`src/rtl/multicycle_control_fsm.sv`:
```
// Multicycle RISC-V control unit: a Moore FSM that sequences each instruction over
// 3-5 cycles on a shared memory, with wait states, jal/lui, an illegal-opcode trap and a retire counter.
module multicycle_control_fsm #(
  parameter bit MEM_WAIT_EN = 1'b1,
  parameter bit J_EN        = 1'b1,
  parameter int CNT_W       = 16
) (
  input  logic             CLK,
  input  logic             RST,
  input  logic [6:0]       OP,
  input  logic             Zero,
  input  logic             MemReady,
  output logic             PCWrite,
  output logic             AdrSrc,
  output logic             IRWrite,
  output logic             MemWrite,
  output logic             RegWrite,
  output logic [1:0]       ResultSrc,
  output logic [1:0]       ALUSrcA,
  output logic [1:0]       ALUSrcB,
  output logic [1:0]       ALUOP,
  output logic [2:0]       ImmSrc,
  output logic             Illegal,
  output logic [3:0]       State,
  output logic [CNT_W-1:0] InstrCount
);

  typedef enum logic [3:0] {
    S_FETCH    = 4'd0,
    S_DECODE   = 4'd1,
    S_MEMADR   = 4'd2,
    S_MEMREAD  = 4'd3,
    S_MEMWB    = 4'd4,
    S_MEMWRITE = 4'd5,
    S_EXECR    = 4'd6,
    S_EXECI    = 4'd7,
    S_ALUWB    = 4'd8,
    S_BEQ      = 4'd9,
    S_JAL      = 4'd10,
    S_LUI      = 4'd11,
    S_TRAP     = 4'd12
  } state_t;

  localparam logic [6:0] OP_LW  = 7'b000_0011;
  localparam logic [6:0] OP_SW  = 7'b010_0011;
  localparam logic [6:0] OP_R   = 7'b011_0011;
  localparam logic [6:0] OP_I   = 7'b001_0011;
  localparam logic [6:0] OP_BEQ = 7'b110_0011;
  localparam logic [6:0] OP_JAL = 7'b110_1111;
  localparam logic [6:0] OP_LUI = 7'b011_0111;

  state_t           r_state;
  logic [CNT_W-1:0] r_count;
  logic             w_ready;
  logic             w_pcUpdate;
  logic             w_branch;
  logic             w_irWrite;
  logic             w_memWrite;
  logic             w_regWrite;

  assign w_ready = MemReady | ~MEM_WAIT_EN;

  // Retiring states bump the counter on the same edge that returns to FETCH.
  always_ff @(posedge CLK or negedge RST) begin
    if (!RST) begin
      r_state <= S_FETCH;
      r_count <= '0;
    end else begin
      case (r_state)
        S_FETCH:    if (w_ready) r_state <= S_DECODE;
        S_DECODE: begin
          case (OP)
            OP_LW, OP_SW: r_state <= S_MEMADR;
            OP_R:         r_state <= S_EXECR;
            OP_I:         r_state <= S_EXECI;
            OP_BEQ:       r_state <= S_BEQ;
            OP_JAL:       r_state <= J_EN ? S_JAL : S_TRAP;
            OP_LUI:       r_state <= J_EN ? S_LUI : S_TRAP;
            default:      r_state <= S_TRAP;
          endcase
        end
        S_MEMADR:   r_state <= (OP == OP_SW) ? S_MEMWRITE : S_MEMREAD;
        S_MEMREAD:  if (w_ready) r_state <= S_MEMWB;
        S_MEMWRITE: begin
          if (w_ready) begin
            r_state <= S_FETCH;
            r_count <= r_count + CNT_W'(1);
          end
        end
        S_MEMWB, S_ALUWB, S_BEQ: begin
          r_state <= S_FETCH;
          r_count <= r_count + CNT_W'(1);
        end
        S_EXECR, S_EXECI, S_JAL, S_LUI: r_state <= S_ALUWB;
        S_TRAP:     r_state <= S_TRAP;
        default:    r_state <= S_FETCH;
      endcase
    end
  end

  always_comb begin
    AdrSrc     = 1'b0;
    ResultSrc  = 2'b00;
    ALUSrcA    = 2'b00;
    ALUSrcB    = 2'b00;
    ALUOP      = 2'b00;
    Illegal    = 1'b0;
    w_pcUpdate = 1'b0;
    w_branch   = 1'b0;
    w_irWrite  = 1'b0;
    w_memWrite = 1'b0;
    w_regWrite = 1'b0;
    case (r_state)
      S_FETCH: begin
        ALUSrcB    = 2'b10;
        ResultSrc  = 2'b10;
        w_irWrite  = w_ready;
        w_pcUpdate = w_ready;
      end
      S_DECODE:   begin ALUSrcA = 2'b01; ALUSrcB = 2'b01; end
      S_MEMADR:   begin ALUSrcA = 2'b10; ALUSrcB = 2'b01; end
      S_MEMREAD:  AdrSrc = 1'b1;
      S_MEMWB:    begin ResultSrc = 2'b01; w_regWrite = 1'b1; end
      S_MEMWRITE: begin AdrSrc = 1'b1; w_memWrite = 1'b1; end
      S_EXECR:    begin ALUSrcA = 2'b10; ALUOP = 2'b10; end
      S_EXECI:    begin ALUSrcA = 2'b10; ALUSrcB = 2'b01; ALUOP = 2'b10; end
      S_ALUWB:    w_regWrite = 1'b1;
      S_BEQ:      begin ALUSrcA = 2'b10; ALUOP = 2'b01; w_branch = 1'b1; end
      S_JAL:      begin ALUSrcA = 2'b01; ALUSrcB = 2'b10; w_pcUpdate = 1'b1; end
      S_LUI:      begin ALUSrcA = 2'b11; ALUSrcB = 2'b01; end
      S_TRAP:     Illegal = 1'b1;
      default:    Illegal = 1'b0;
    endcase
  end

  always_comb begin
    case (OP)
      OP_SW:   ImmSrc = 3'b001;
      OP_BEQ:  ImmSrc = 3'b010;
      OP_JAL:  ImmSrc = 3'b011;
      OP_LUI:  ImmSrc = 3'b100;
      default: ImmSrc = 3'b000;
    endcase
  end

  // Gating with RST keeps FETCH's MemReady-driven strobes quiet while reset is held.
  assign PCWrite    = RST & (w_pcUpdate | (w_branch & Zero));
  assign IRWrite    = RST & w_irWrite;
  assign MemWrite   = RST & w_memWrite;
  assign RegWrite   = RST & w_regWrite;
  assign State      = r_state;
  assign InstrCount = r_count;

endmodule

```
`config.mk`:
```
export PLATFORM = asap7
export DESIGN_NAME = multicycle_control_fsm
export DESIGN_NICKNAME = d
export VERILOG_FILES = /design/src/rtl/multicycle_control_fsm.sv
export SDC_FILE = /design/constraint.sdc
export NUM_CORES = 1
export LEC_CHECK = 0
export ABC_AREA = 1
export BUFFER_PORTS_ARGS = -buffer_cell BUFx3_ASAP7_75t_R
export CAP_MARGIN = 10
export CORE_UTILIZATION = 35
export CORNER = WC
export CTS_BUF_LIST = BUFx4_ASAP7_75t_R BUFx8_ASAP7_75t_R
export DETAILED_ROUTE_END_ITERATION = 7
export PLACE_DENSITY = 0.55
export SYNTH_ARGS = -nofsm -noshare
export SYNTH_HDL_FRONTEND = slang
export SYNTH_SLANG_ARGS = --single-unit
```
`constraint.sdc`:
```
# times in ps, capacitances in fF
create_clock -name CLK -period 480 [get_ports CLK]
set_clock_uncertainty 20 [all_clocks]
set_input_delay 24 -clock CLK [delete_from_list [all_inputs] [get_ports CLK]]
set_output_delay 24 -clock CLK [all_outputs]
set_load 0.5 [all_outputs]
```
### Word-level counts from Yosys, hierarchy flattened

Index checks and enable logic that the tools add are counted.

| storage, ports and cells | value |
|---|---|
| ROM bits | 0 |
| logic and storage cells | 65 |
| bits in registers | 20 |
| bits in latches | 0 |
| memories kept | 0 |
| output and inout port bits | 37 |
| input bits | 11 |
| RAM bits | 0 |

| operators by class | value |
|---|---|
| reductions and logical operators | 14 |
| magnitude comparators | 0 |
| mux-type cells | 20 |
| divide/modulo/power cells | 0 |
| $mul | 0 |
| equality and inequality tests | 22 |
| bitwise gates (word level) | 6 |
| add/subtract/negate cells | 1 |
| shift-type cells | 0 |

Operators by type and width:

| operator | count |
|---|---|
| $pmux W16 S2 | 1 |
| $pmux W4 S7 | 1 |
| $pmux W4 S6 | 1 |
| $eq A7 B6 Y1 const B | 3 |
| $eq A4 B4 Y1 const B | 5 |
| $add A16 B1 Y16 const B | 1 |
| $eq A4 B3 Y1 const B | 4 |
| $mux W16 | 1 |
| $eq A7 B7 Y1 const B | 2 |
| $mux W4 | 3 |
| $pmux W2 S2 | 3 |
| $pmux W3 S4 | 1 |
| $reduce_or A2 Y1 | 6 |
| $reduce_or A4 Y1 | 3 |
| $eq A4 B2 Y1 const B | 2 |
| $eq A7 B2 Y1 const B | 1 |
| $eq A7 B5 Y1 const B | 1 |
| $mux W1 | 6 |
| $ne A2 B2 Y1 const B | 3 |
| $pmux W2 S3 | 1 |
| $and A1 B1 Y1 | 5 |
| $eq A4 B1 Y1 const B | 1 |
| $logic_not A4 Y1 | 1 |
| $mux W3 | 1 |
| other kinds (6) | 6 |

### Longest topological paths before layout

Gate-level depths: netlist (run 1).

| logic depth | value |
|---|---|
| word-level depth | 5 |
| gate-level depth with buffers | 9 |
| mapped depth without buffers | 8 |

### Worst setup path before layout (run 1)

Ideal clock, no wire load.

| path | value |
|---|---|
| kind | register to register |
| start | register r_state[3], in the netlist State[3] |
| end | register r_count[2], in the netlist InstrCount[2] |
| arrival time | 362.9 ps |
| slack | 63.0 ps |
| cell stages (with the launch flop) | 8 |
| path buffers | 0 |
| clock period less this slack | 417.0 ps |
| cells stage by stage | DFFASRHQNx1 -> INVx4 -> NAND2x2 -> AOI21x1 -> INVx1 -> NOR2x1 -> AO21x1 -> OA21x2 |

| on the way | value |
|---|---|
| cells in the longest elaborated chain, start to end | 4 |
| elaborated cells between the ends (all ways) | 9 |
| those cells by class | 5 x eq/ne; 1 x mux; 3 x reduce/logical |

Ends and longest elaborated chain:

| item | line | RTL |
|---|---|---|
| start: declaration | 52 | `state_t r_state;` |
| start signal: assignment | 77 | `OP_JAL: r_state <= J_EN ? S_JAL : S_TRAP;` |
| start signal: assignment | 78 | `OP_LUI: r_state <= J_EN ? S_LUI : S_TRAP;` |
| start signal: assignment | 82 | `S_MEMADR: r_state <= (OP == OP_SW) ? S_MEMWRITE : S_MEMREAD;` |
| $eq A4 B4 Y1 or $eq A4 B3 Y1 (tied branches) | 69 | `case (r_state)` |
| $reduce_or A3 Y1 | 69 |  |
| $reduce_bool A2 Y1 (no source line) | -- |  |
| $reduce_and A2 Y1 (no source line) | -- |  |
| end signal: assignment | 87 | `r_count <= r_count + CNT_W'(1);` |
| end signal: assignment | 92 | `r_count <= r_count + CNT_W'(1);` |
| end: declaration | 53 | `logic [CNT_W-1:0] r_count;` |

Several ways; a longest one is shown, not always the timed one.
A chain may end at the register's enable or synchronous reset.

### Worst setup path after layout (run 1)

| path | value |
|---|---|
| start | register r_state[2], in the netlist State[2] |
| end | output ALUSrcB[0] |

| on the way | value |
|---|---|
| cells in the longest elaborated chain, start to end | 3 |
| elaborated cells between the ends (all ways) | 9 |
| those cells by class | 5 x eq/ne; 1 x mux; 3 x reduce/logical |

Ends and longest elaborated chain:

| item | line | RTL |
|---|---|---|
| $eq A4 B3 Y1 (tied with other cells) | 113 | `case (r_state)` |
| $reduce_or A4 Y1 (no source line) or $reduce_or A2 Y1 (tied branches) | -- |  |
| $pmux W2 S2 (*) | 113 |  |
| end: declaration | 20 | `output logic [1:0] ALUSrcB,` |

Mark *: on every way between the ends. The rest lies on a longest branch, timed or not.

==> metrics, run 1 <==
status finished with violations; failing checks hold timing; boundary pin count 48; Tmin final 465 ps; CTS tree built; Post-Syn Instances about 180; Max-Cap Viols 0; die height 10.3 um; Antenna Nets Post-Route 0; static leakage 385 nW; core footprint 66.9 um2; TritonRoute pass-1 iters 2; total power 0.223 mW; drt initial violations 67; final-report max-slew violation count 0; Period Utilization, post-route 96.9%; worst slew pin tran 139 ps; Avg Inst Size Synth between 0.1 and 0.15 um2; synthesis-to-finish area growth 29.0%; first-pass GRT wire length 772 um; Worst setup EP type primary output; row count 30; register area share after synthesis ~31%; # diodes 0; CP max FO 8; Synth cell types 36; hpwl dp 377 um; DRC viols 0; CP most frequent cell BUFx3; CTS buffer count 3; Clk pwr share between 10% and 20%; vias in the first global route 1667; pin count of the biggest net entering global routing 21; GRT Overall Usage roughly 5.6%; Switching Share 41.5%; CP Class reg2out; Overflow after GRT 0; chip width approximately 10 um; DR WL/cell 1.46 um; hold_ws -0.306 ps; gpl congestion 0.519; XOR/XNOR share of the synthesized area 8.07%; Seq. cell area 7.58 um2; Arr. time, crit path between 400 and 500 ps; Startpoint Class flip-flop; Internal ~0.13 mW; CP max stage cell DFFASRHQNx1; Post-Syn Area 24.2 um2; worst hold path class in2async; dpl ws 38.1 ps; area of the multi-input gates 13.9 um2; Final TNS setup 0 ps; Max-slew headroom 56.6%; P_sw 0.0925 mW; adder-cell share of the synthesized area 0%; fill count approximately 400; clock sinks 20; maximum vdd ir drop 0.00194 V; Comb power frac 64.5%; Reg clk slew, reported paths 37 ps; worst-path cell chain BUFx3 > AND2x4 > AND3x1 > AO21x1 > AO221x1 > BUFx3; main combinational cell family by area after synthesis simple AND/OR/NAND/NOR gates; final WL 465 um; RSZ-0062 raised after global routing no; Vias/cell 5.38; post-synthesis register bit count 20; Simple-Gate Fraction of Synth Area a little under two fifths; Port Buf Inserts 47; Clock Path Buffers 2; final hold violation count 1; Worst-Skew Late Latency about 76 ps; Starting Density 36.2%; CTS root buffer BUFx4; synth warn 1; CP peak stage delay 90 ps; Via Count 1715; Compound-Gate Fraction of Synth Area 12.2%; die area 106 um2; maximum clock rate roughly 2.2 GHz; htree depth 1; Nets 271; Critical Path RT 436 ps; power share of the sequential group 25.2%; final worst slack 14.9 ps; fraction of layout cells with a size suffix above 1 42.1%; Final setup viols 0; power per cell area 7140 nW/um2
-- flip-flops by register name, summed over array words and instances (netlist names) --
| name | count |
|---|---|
| State | 4 |
| InstrCount | 16 |
-- metrics by stage --
stage / std cells / cell area, um2 / hold slack, ps / util, %
floorplan: 202 / 25.0 / -24.2 / -
global route: 319 / 31.2 / 6.27 / 46.6
detailed placement: 308 / 30.3 / 24.4 / 45.3
CTS: 317 / 31.1 / 2.56 / 46.4
finish: 319 / 31.2 / -0.306 / 46.6
global placement: 308 / 30.3 / 24.2 / 45.3
-- power by group through the flow --
stage	registers [mW]	logic (mW)	clock network, mW
CTS	0.0567	0.144	0.0235
finish	0.0562	0.144	0.0229
global placement	0.0577	0.143	0
floorplan	0.0558	0.110	0
detailed placement	0.0577	0.143	0
global route	0.0569	0.152	0.0246
-- area by class of cell --
type / instances / area share (%)
repair buffers: 58 / 15.8
multi-input cells: 124 / 44.6
inverters: 33 / 5.65
tie cells: 20 / 2.80
well taps: 60 / 5.60
clock inverters: 1 / 0.234
flip-flops and latches: 20 / 24.3
clock buffers: 3 / 0.981
-- layer usage --
layer | GRT usage, % | routed length, um
M7 | 0 | 0
M6 | 0 | 0
M5 | 1.99 | 21
M4 | 1.95 | 28
M3 | 11.2 | 230
M2 | 12.0 | 186
-- cells in the final DEF, fill, tap and decap left out, types with 3 or more instances in the layout --
cell type    instances
AOI21x1              3
XOR2x2              10
AO21x1               9
AND2x2              12
NAND2x2              3
NOR2x2               3
BUFx4                3
NOR3x1               4
NAND2x1             20
BUFx3               49
OA21x2               3
INVx1               28
DFFASRHQNx1         20
TIEHIx1             20
OAI21x1              6
NOR2x1              19
BUFx2                9
AND3x1               9
NAND3x1              4
-- worst max-delay path, delay by kind of cell, from the launching register on --
kind	cells	cell delay (ps)
and+or+nand+nor	2	80
buffers and inverters	2	79
DFF	1	90
AOI/OAI and AO/OA	2	94
-- cell families after synthesis --
family                 count (synthesis)
buffers and inverters                 38
XOR/XNOR                              12
AO/OA/AOI/OAI                         27
flip-flops                            20
AND/OR/NAND/NOR                       85
other                                  1
-- timing repair --
| item | CTS | global route |
|---|---|---|
| hold endpoints to repair | 22 | 0 |
| setup buffers | 0 | 2 |
| cloned | 0 | 0 |
| hold buffers | 5 | 0 |
| setup endpoints to repair | 1 | 2 |
| resized for setup | 1 | 1 |
-- path summary, 6_finish.rpt --
check / start / to / slack (ps) / cells after the start
min in group CLK: MemReady / State[2]$_DFFE_PN0P_ / 12 / 5
worst max register to register: State[3]$_DFFE_PN0P_ / InstrCount[15]$_DFFE_PN0P_ / 39 / 8
worst min-delay path: RST / InstrCount[15]$_DFFE_PN0P_ / -0.3 / 3
worst min register to register: InstrCount[11]$_DFFE_PN0P_ / InstrCount[11]$_DFFE_PN0P_ / 80 / 2
max in group asynchronous: RST / State[0]$_DFFE_PN0P_ / 402 / 3
worst max-delay path: State[2]$_DFFE_PN0P_ / ALUSrcB[0] / 15 / 6
-- cells in the mapped netlist (all sizes together) --
master	instances	area share, %
NAND2	23	9.0
INV	33	7.3
OA21	3	1.3
AND2	15	6.3
NOR3	4	2.7
BUF	5	3.7
AND3	11	4.1
AOI22	1	0.60
OR3	1	0.36
OR2	2	0.72
TIEHI	1	0.18
AND4	1	0.42
XOR2	12	8.1
OAI21	6	2.9
NAND3	6	5.1
DFFASRHQN	20	31
AO21	10	3.7
NOR2	22	8.7
AO22	1	0.60
AO32	1	0.48
AO221	2	1.2
AOI21	3	1.4
Power figures use the tool's default switching activity.
==> inputs of run 2 (changes only) <==
Settings changed: CELL_PAD_IN_SITES_DETAIL_PLACEMENT set to 1, CELL_PAD_IN_SITES_GLOBAL_PLACEMENT set to 1, MAX_ROUTING_LAYER set to M5, PLACE_DENSITY 0.55 to 0.67.
==> metrics, run 2 (same netlist as run 1, synthesis figures left out) <==
Via Count 1733; Nets between 200 and 300; maximum vdd ir drop 0.00153 V; static leakage 388 nW; max reg flops 16; CP max FO 8; M2 Wirelength 206 um; Starting Density 36.2%; CP max stage cell DFFASRHQNx1; # diodes 0; Tmin final 464 ps; Antenna Nets Post-Route 0; r2r setup slk 30 ps; Port Buf Inserts 47; DR WL/cell approximately 1.6 um; row count 30; final WL roughly 500 um; worst hold path class in2reg; chip width 10.3 um; hpwl dp 417 um; most frequent cells in the layout 49 x BUFx3, 28 x INVx1, 20 x DFFASRHQNx1, 20 x TIEHIx1, 20 x NAND2x1; GRT Overall Usage 7.88%; htree depth 1; FF-to-FF Start State[3]$_DFFE_PN0P_; total power 0.226 mW; boundary pin count 48; Startpoint Class flip-flop; first-pass GRT wire length 835 um; die area 106 um2; Worst-Skew Late Latency 76 ps; hold_ws between 15 and 20 ps; Clock Path Buffers 2; Period Utilization, post-route 96.6%; Reg clk slew, reported paths 38 ps; CP peak stage delay 91 ps; Layout Utilization 46.9%; Buf+Inv Stages, Crit Path 2; DRC viols 0; fraction of layout cells with a size suffix above 1 42.5%; maximum clock rate 2.16 GHz; Final TNS setup 0 ps; synthesis-to-finish area growth 29.8%; Critical Path RT 436 ps; Worst setup EP type primary output; CTS root buffer BUFx4; Final setup viols 0; CP delay by family, top compound AO/OA/AOI/OAI gates; launch point of the worst path State[2]$_DFFE_PN0P_; WL M4 35 um; clock sinks 20; final-report max-slew violation count 0; power per cell area 7200 nW/um2; Worst Hold Launch MemReady; status complete, no violations; RSZ-0062 raised after global routing no; worst slew pin tran 137 ps; Vias/cell 5.40; M3 wire len 254 um; Arr. time, crit path 420 ps; CP most frequent cell BUFx3; pin count of the biggest net entering global routing 21; worst-path cell chain BUFx3 > AND2x4 > AND3x1 > AO21x1 > AO221x1 > BUFx3; drt initial violations 55; gpl congestion roughly 0.56; Max-Cap Viols 0; Overflow after GRT 0; final hold violation count 0; CTS tree built; Max-slew headroom 57.3%; fill count 494; commonest non-fill, non-tap cell in the layout BUFx3; TritonRoute pass-1 iters 2; CTS buffer count 3; CP Class reg2out; vias in the first global route 1713; die height about 10 um; core footprint 66.9 um2
-- run 2: changes by cell type in the layout (fill, tap and decap cells not counted) --
cell	change
BUFx4f	+1
BUFx2	+1
-- run 2: layout make-up --
cell class              instances  area (um2)  share of cell area [%]
flip-flops and latches         20        7.58                    24.1
clock inverters                 1      0.0729                   0.232
multi-input cells             124        13.9                    44.3
well taps                      60        1.75                    5.57
tie cells                      20       0.875                    2.79
inverters                      33        1.76                    5.62
repair buffers                 60        5.13                    16.3
clock buffers                   3       0.306                   0.975
-- run 2: repair_timing --
action | CTS | global route
hold endpoints to repair | 22 | 0
setup buffers | 0 | 3
resized for setup | 0 | 2
setup endpoints to repair | 0 | 2
hold buffers | 6 | 0
-- run 2: per-layer routing --
layer	track usage, %	part of all wire (%)
M2	12.9	40
M3	12.2	49
M4	2.36	6.8
M5	2.02	3.5
M6	-	0
M7	-	0
-- run 2: final timing paths --
kind	endpoint	cells past startpoint
hold reg to reg	InstrCount[9]$_DFFE_PN0P_	1
hold / removal	State[1]$_DFFE_PN0P_	5
setup / recovery	ALUSrcB[0]	6
min in group asynchronous	State[1]$_DFFE_PN0P_	4
max in group asynchronous	InstrCount[0]$_DFFE_PN0P_	4
setup reg to reg	InstrCount[15]$_DFFE_PN0P_	8
-- run 2: metrics by stage --
stage	worst slack, ps	std cells	area, um2
5_1_grt	3.16	321	31.4
6_report	16.1	321	31.4
2_1_floorplan	63.0	202	25.0
3_3_place_gp	44.8	308	30.3
4_1_cts	2.14	318	31.1
3_5_place_dp	33.7	308	30.3
-- run 2: power by group --
group          internal, mW  switching (mW)
combinational        0.0753          0.0731
sequential           0.0465         0.00812
clock               0.00955          0.0130
-- run 2: worst min-delay path, delay by kind of cell --
kind	cells	cell delay [ps]
compound gates	1	26
buf+inv	2	45
simple gates	2	45
==> inputs of run 3 (changes only) <==
Settings changed: CAP_MARGIN 10 to 20, PLACE_DENSITY 0.67 to 0.77.
==> metrics, run 3 (same netlist as run 1, synthesis figures left out) <==
r2r setup slk 41 ps; CP max FO 8; synthesis-to-finish area growth 29.4%; Tmin final 464 ps; Final setup viols 0; boundary pin count 48; Via Count between 1500 and 2000; Arr. time, crit path around 420 ps; Critical Path RT 436 ps; first-pass GRT wire length approximately 800 um; # diodes 0; pin count of the biggest net entering global routing 21; WHS Path Cells 5; Worst Hold Launch MemReady; gpl congestion 0.561; r2r endpoint InstrCount[15]$_DFFE_PN0P_; Clock Path Buffers 2; Starting Density 36.2%; maximum clock rate 2.15 GHz; final hold violation count 0; max reg flops 16; FF-to-FF Start State[3]$_DFFE_PN0P_; final WL 493 um; die area about 110 um2; CTS tree built; vias in the first global route 1739; CP max stage cell DFFASRHQNx1; row count 30; drt initial violations 60; Startpoint Class flip-flop; CTS root buffer BUFx4; final-report max-slew violation count 0; die height 10.3 um; Port Buf Inserts 47; htree depth 1; DRC viols 0; Max-slew headroom between 50% and 60%; maximum vdd ir drop 0.00181 V; Worst-Skew Late Latency 76 ps; RSZ-0062 raised after global routing no; fill count 487; Nets approximately 270; Vias/cell 5.47; Final TNS setup 0 ps; Worst setup EP type primary output; DR WL/cell 1.54 um; worst-path cell chain BUFx3 > AND2x4 > AND3x1 > AO21x1 > AO221x1 > BUFx3; Reg clk slew, reported paths between 30 and 40 ps; CP peak stage delay 91 ps; clock sinks 20; most frequent cells in the layout 51 x BUFx3, 28 x INVx1, 20 x DFFASRHQNx1, 20 x TIEHIx1, 20 x NAND2x1; CP most frequent cell BUFx3; commonest non-fill, non-tap cell in the layout BUFx3; fraction of layout cells with a size suffix above 1 around 42%; TritonRoute pass-1 iters 4; Overflow after GRT 0; power per cell area between 7000 and 8000 nW/um2; worst slew pin tran 142 ps; status complete, no violations; core footprint 66.9 um2; worst hold path class in2reg; CTS buffer count 3; hpwl dp a little over 400 um; Period Utilization, post-route 96.7%; R2R cell count 8; hold_ws 12.7 ps; chip width 10.3 um; CP Class reg2out; Max-Cap Viols 0; Hold EP State[2]$_DFFE_PN0P_; static leakage 386 nW; GRT Overall Usage 7.55%; Antenna Nets Post-Route 0
-- run 3: cell types whose count changed in the layout (fill, tap and decap cells not counted) --
cell    delta
BUFx2      -2
BUFx4f     -1
BUFx3      +2
-- run 3: stage by stage --
stage	std cells	total power, mW	setup slack (ps)	util (%)	instance area, um2
6_report	320	0.225	15.6	46.8	31.3
3_5_place_dp	306	0.200	37.3	45.1	30.2
3_3_place_gp	306	0.199	42.5	45.1	30.2
5_1_grt	320	0.235	4.88	46.8	31.3
4_1_cts	316	0.224	2.20	46.3	31.0
2_1_floorplan	202	0.166	63.0	-	25.0
-- run 3: worst max-delay path: cells and delay by family (launching register included) --
| family | cells | cell delay, ps |
|---|---|---|
| buf+inv | 2 | 80 |
| simple gates | 2 | 81 |
| flops | 1 | 91 |
| compound gates | 2 | 91 |
-- run 3: how the worst max path moves through the flow --
stage                              start                        end  slack, ps  cells after the start
floorplan           State[3]$_DFFE_PN0P_  InstrCount[2]$_DFFE_PN0P_         63                      7
global placement    State[3]$_DFFE_PN0P_  InstrCount[2]$_DFFE_PN0P_         42                      7
detailed placement  State[3]$_DFFE_PN0P_  InstrCount[2]$_DFFE_PN0P_         37                      7
CTS                 State[3]$_DFFE_PN0P_                 ALUSrcB[0]          2                      5
global route        State[2]$_DFFE_PN0P_                 ALUSrcB[0]          5                      6
finish              State[2]$_DFFE_PN0P_                 ALUSrcB[0]         16                      6
-- run 3: timing repair --
action                     CTS  global route
setup buffers                0             4
hold buffers                 6             0
pin swaps                    0             0
setup endpoints to repair    1             3
gates resized for setup      1             0
hold endpoints to repair    22             0
-- run 3: layer usage --
layer	global-route usage, %	wire, um
M2	12.1	201
M3	12.0	241
M4	1.87	29
M5	2.22	20
M6	-	0
M7	-	0
-- run 3: cell type report --
cell class / instances / area, um2 / area share (%)
Multi-Input combinational cell: 124 / 13.9 / 44.5
Sequential cell: 20 / 7.58 / 24.2
Timing Repair Buffer: 59 / 5.04 / 16.1
Tap cell: 60 / 1.75 / 5.59
Tie cell: 20 / 0.875 / 2.79
Clock buffer: 3 / 0.306 / 0.978
Inverter: 33 / 1.76 / 5.63
Clock inverter: 1 / 0.0729 / 0.233
-- run 3: report_power, final --
part | internal (mW) | switching (mW)
sequential | 0.0465 | 0.00877
clock | 0.00955 | 0.0132
combinational | 0.0754 | 0.0717
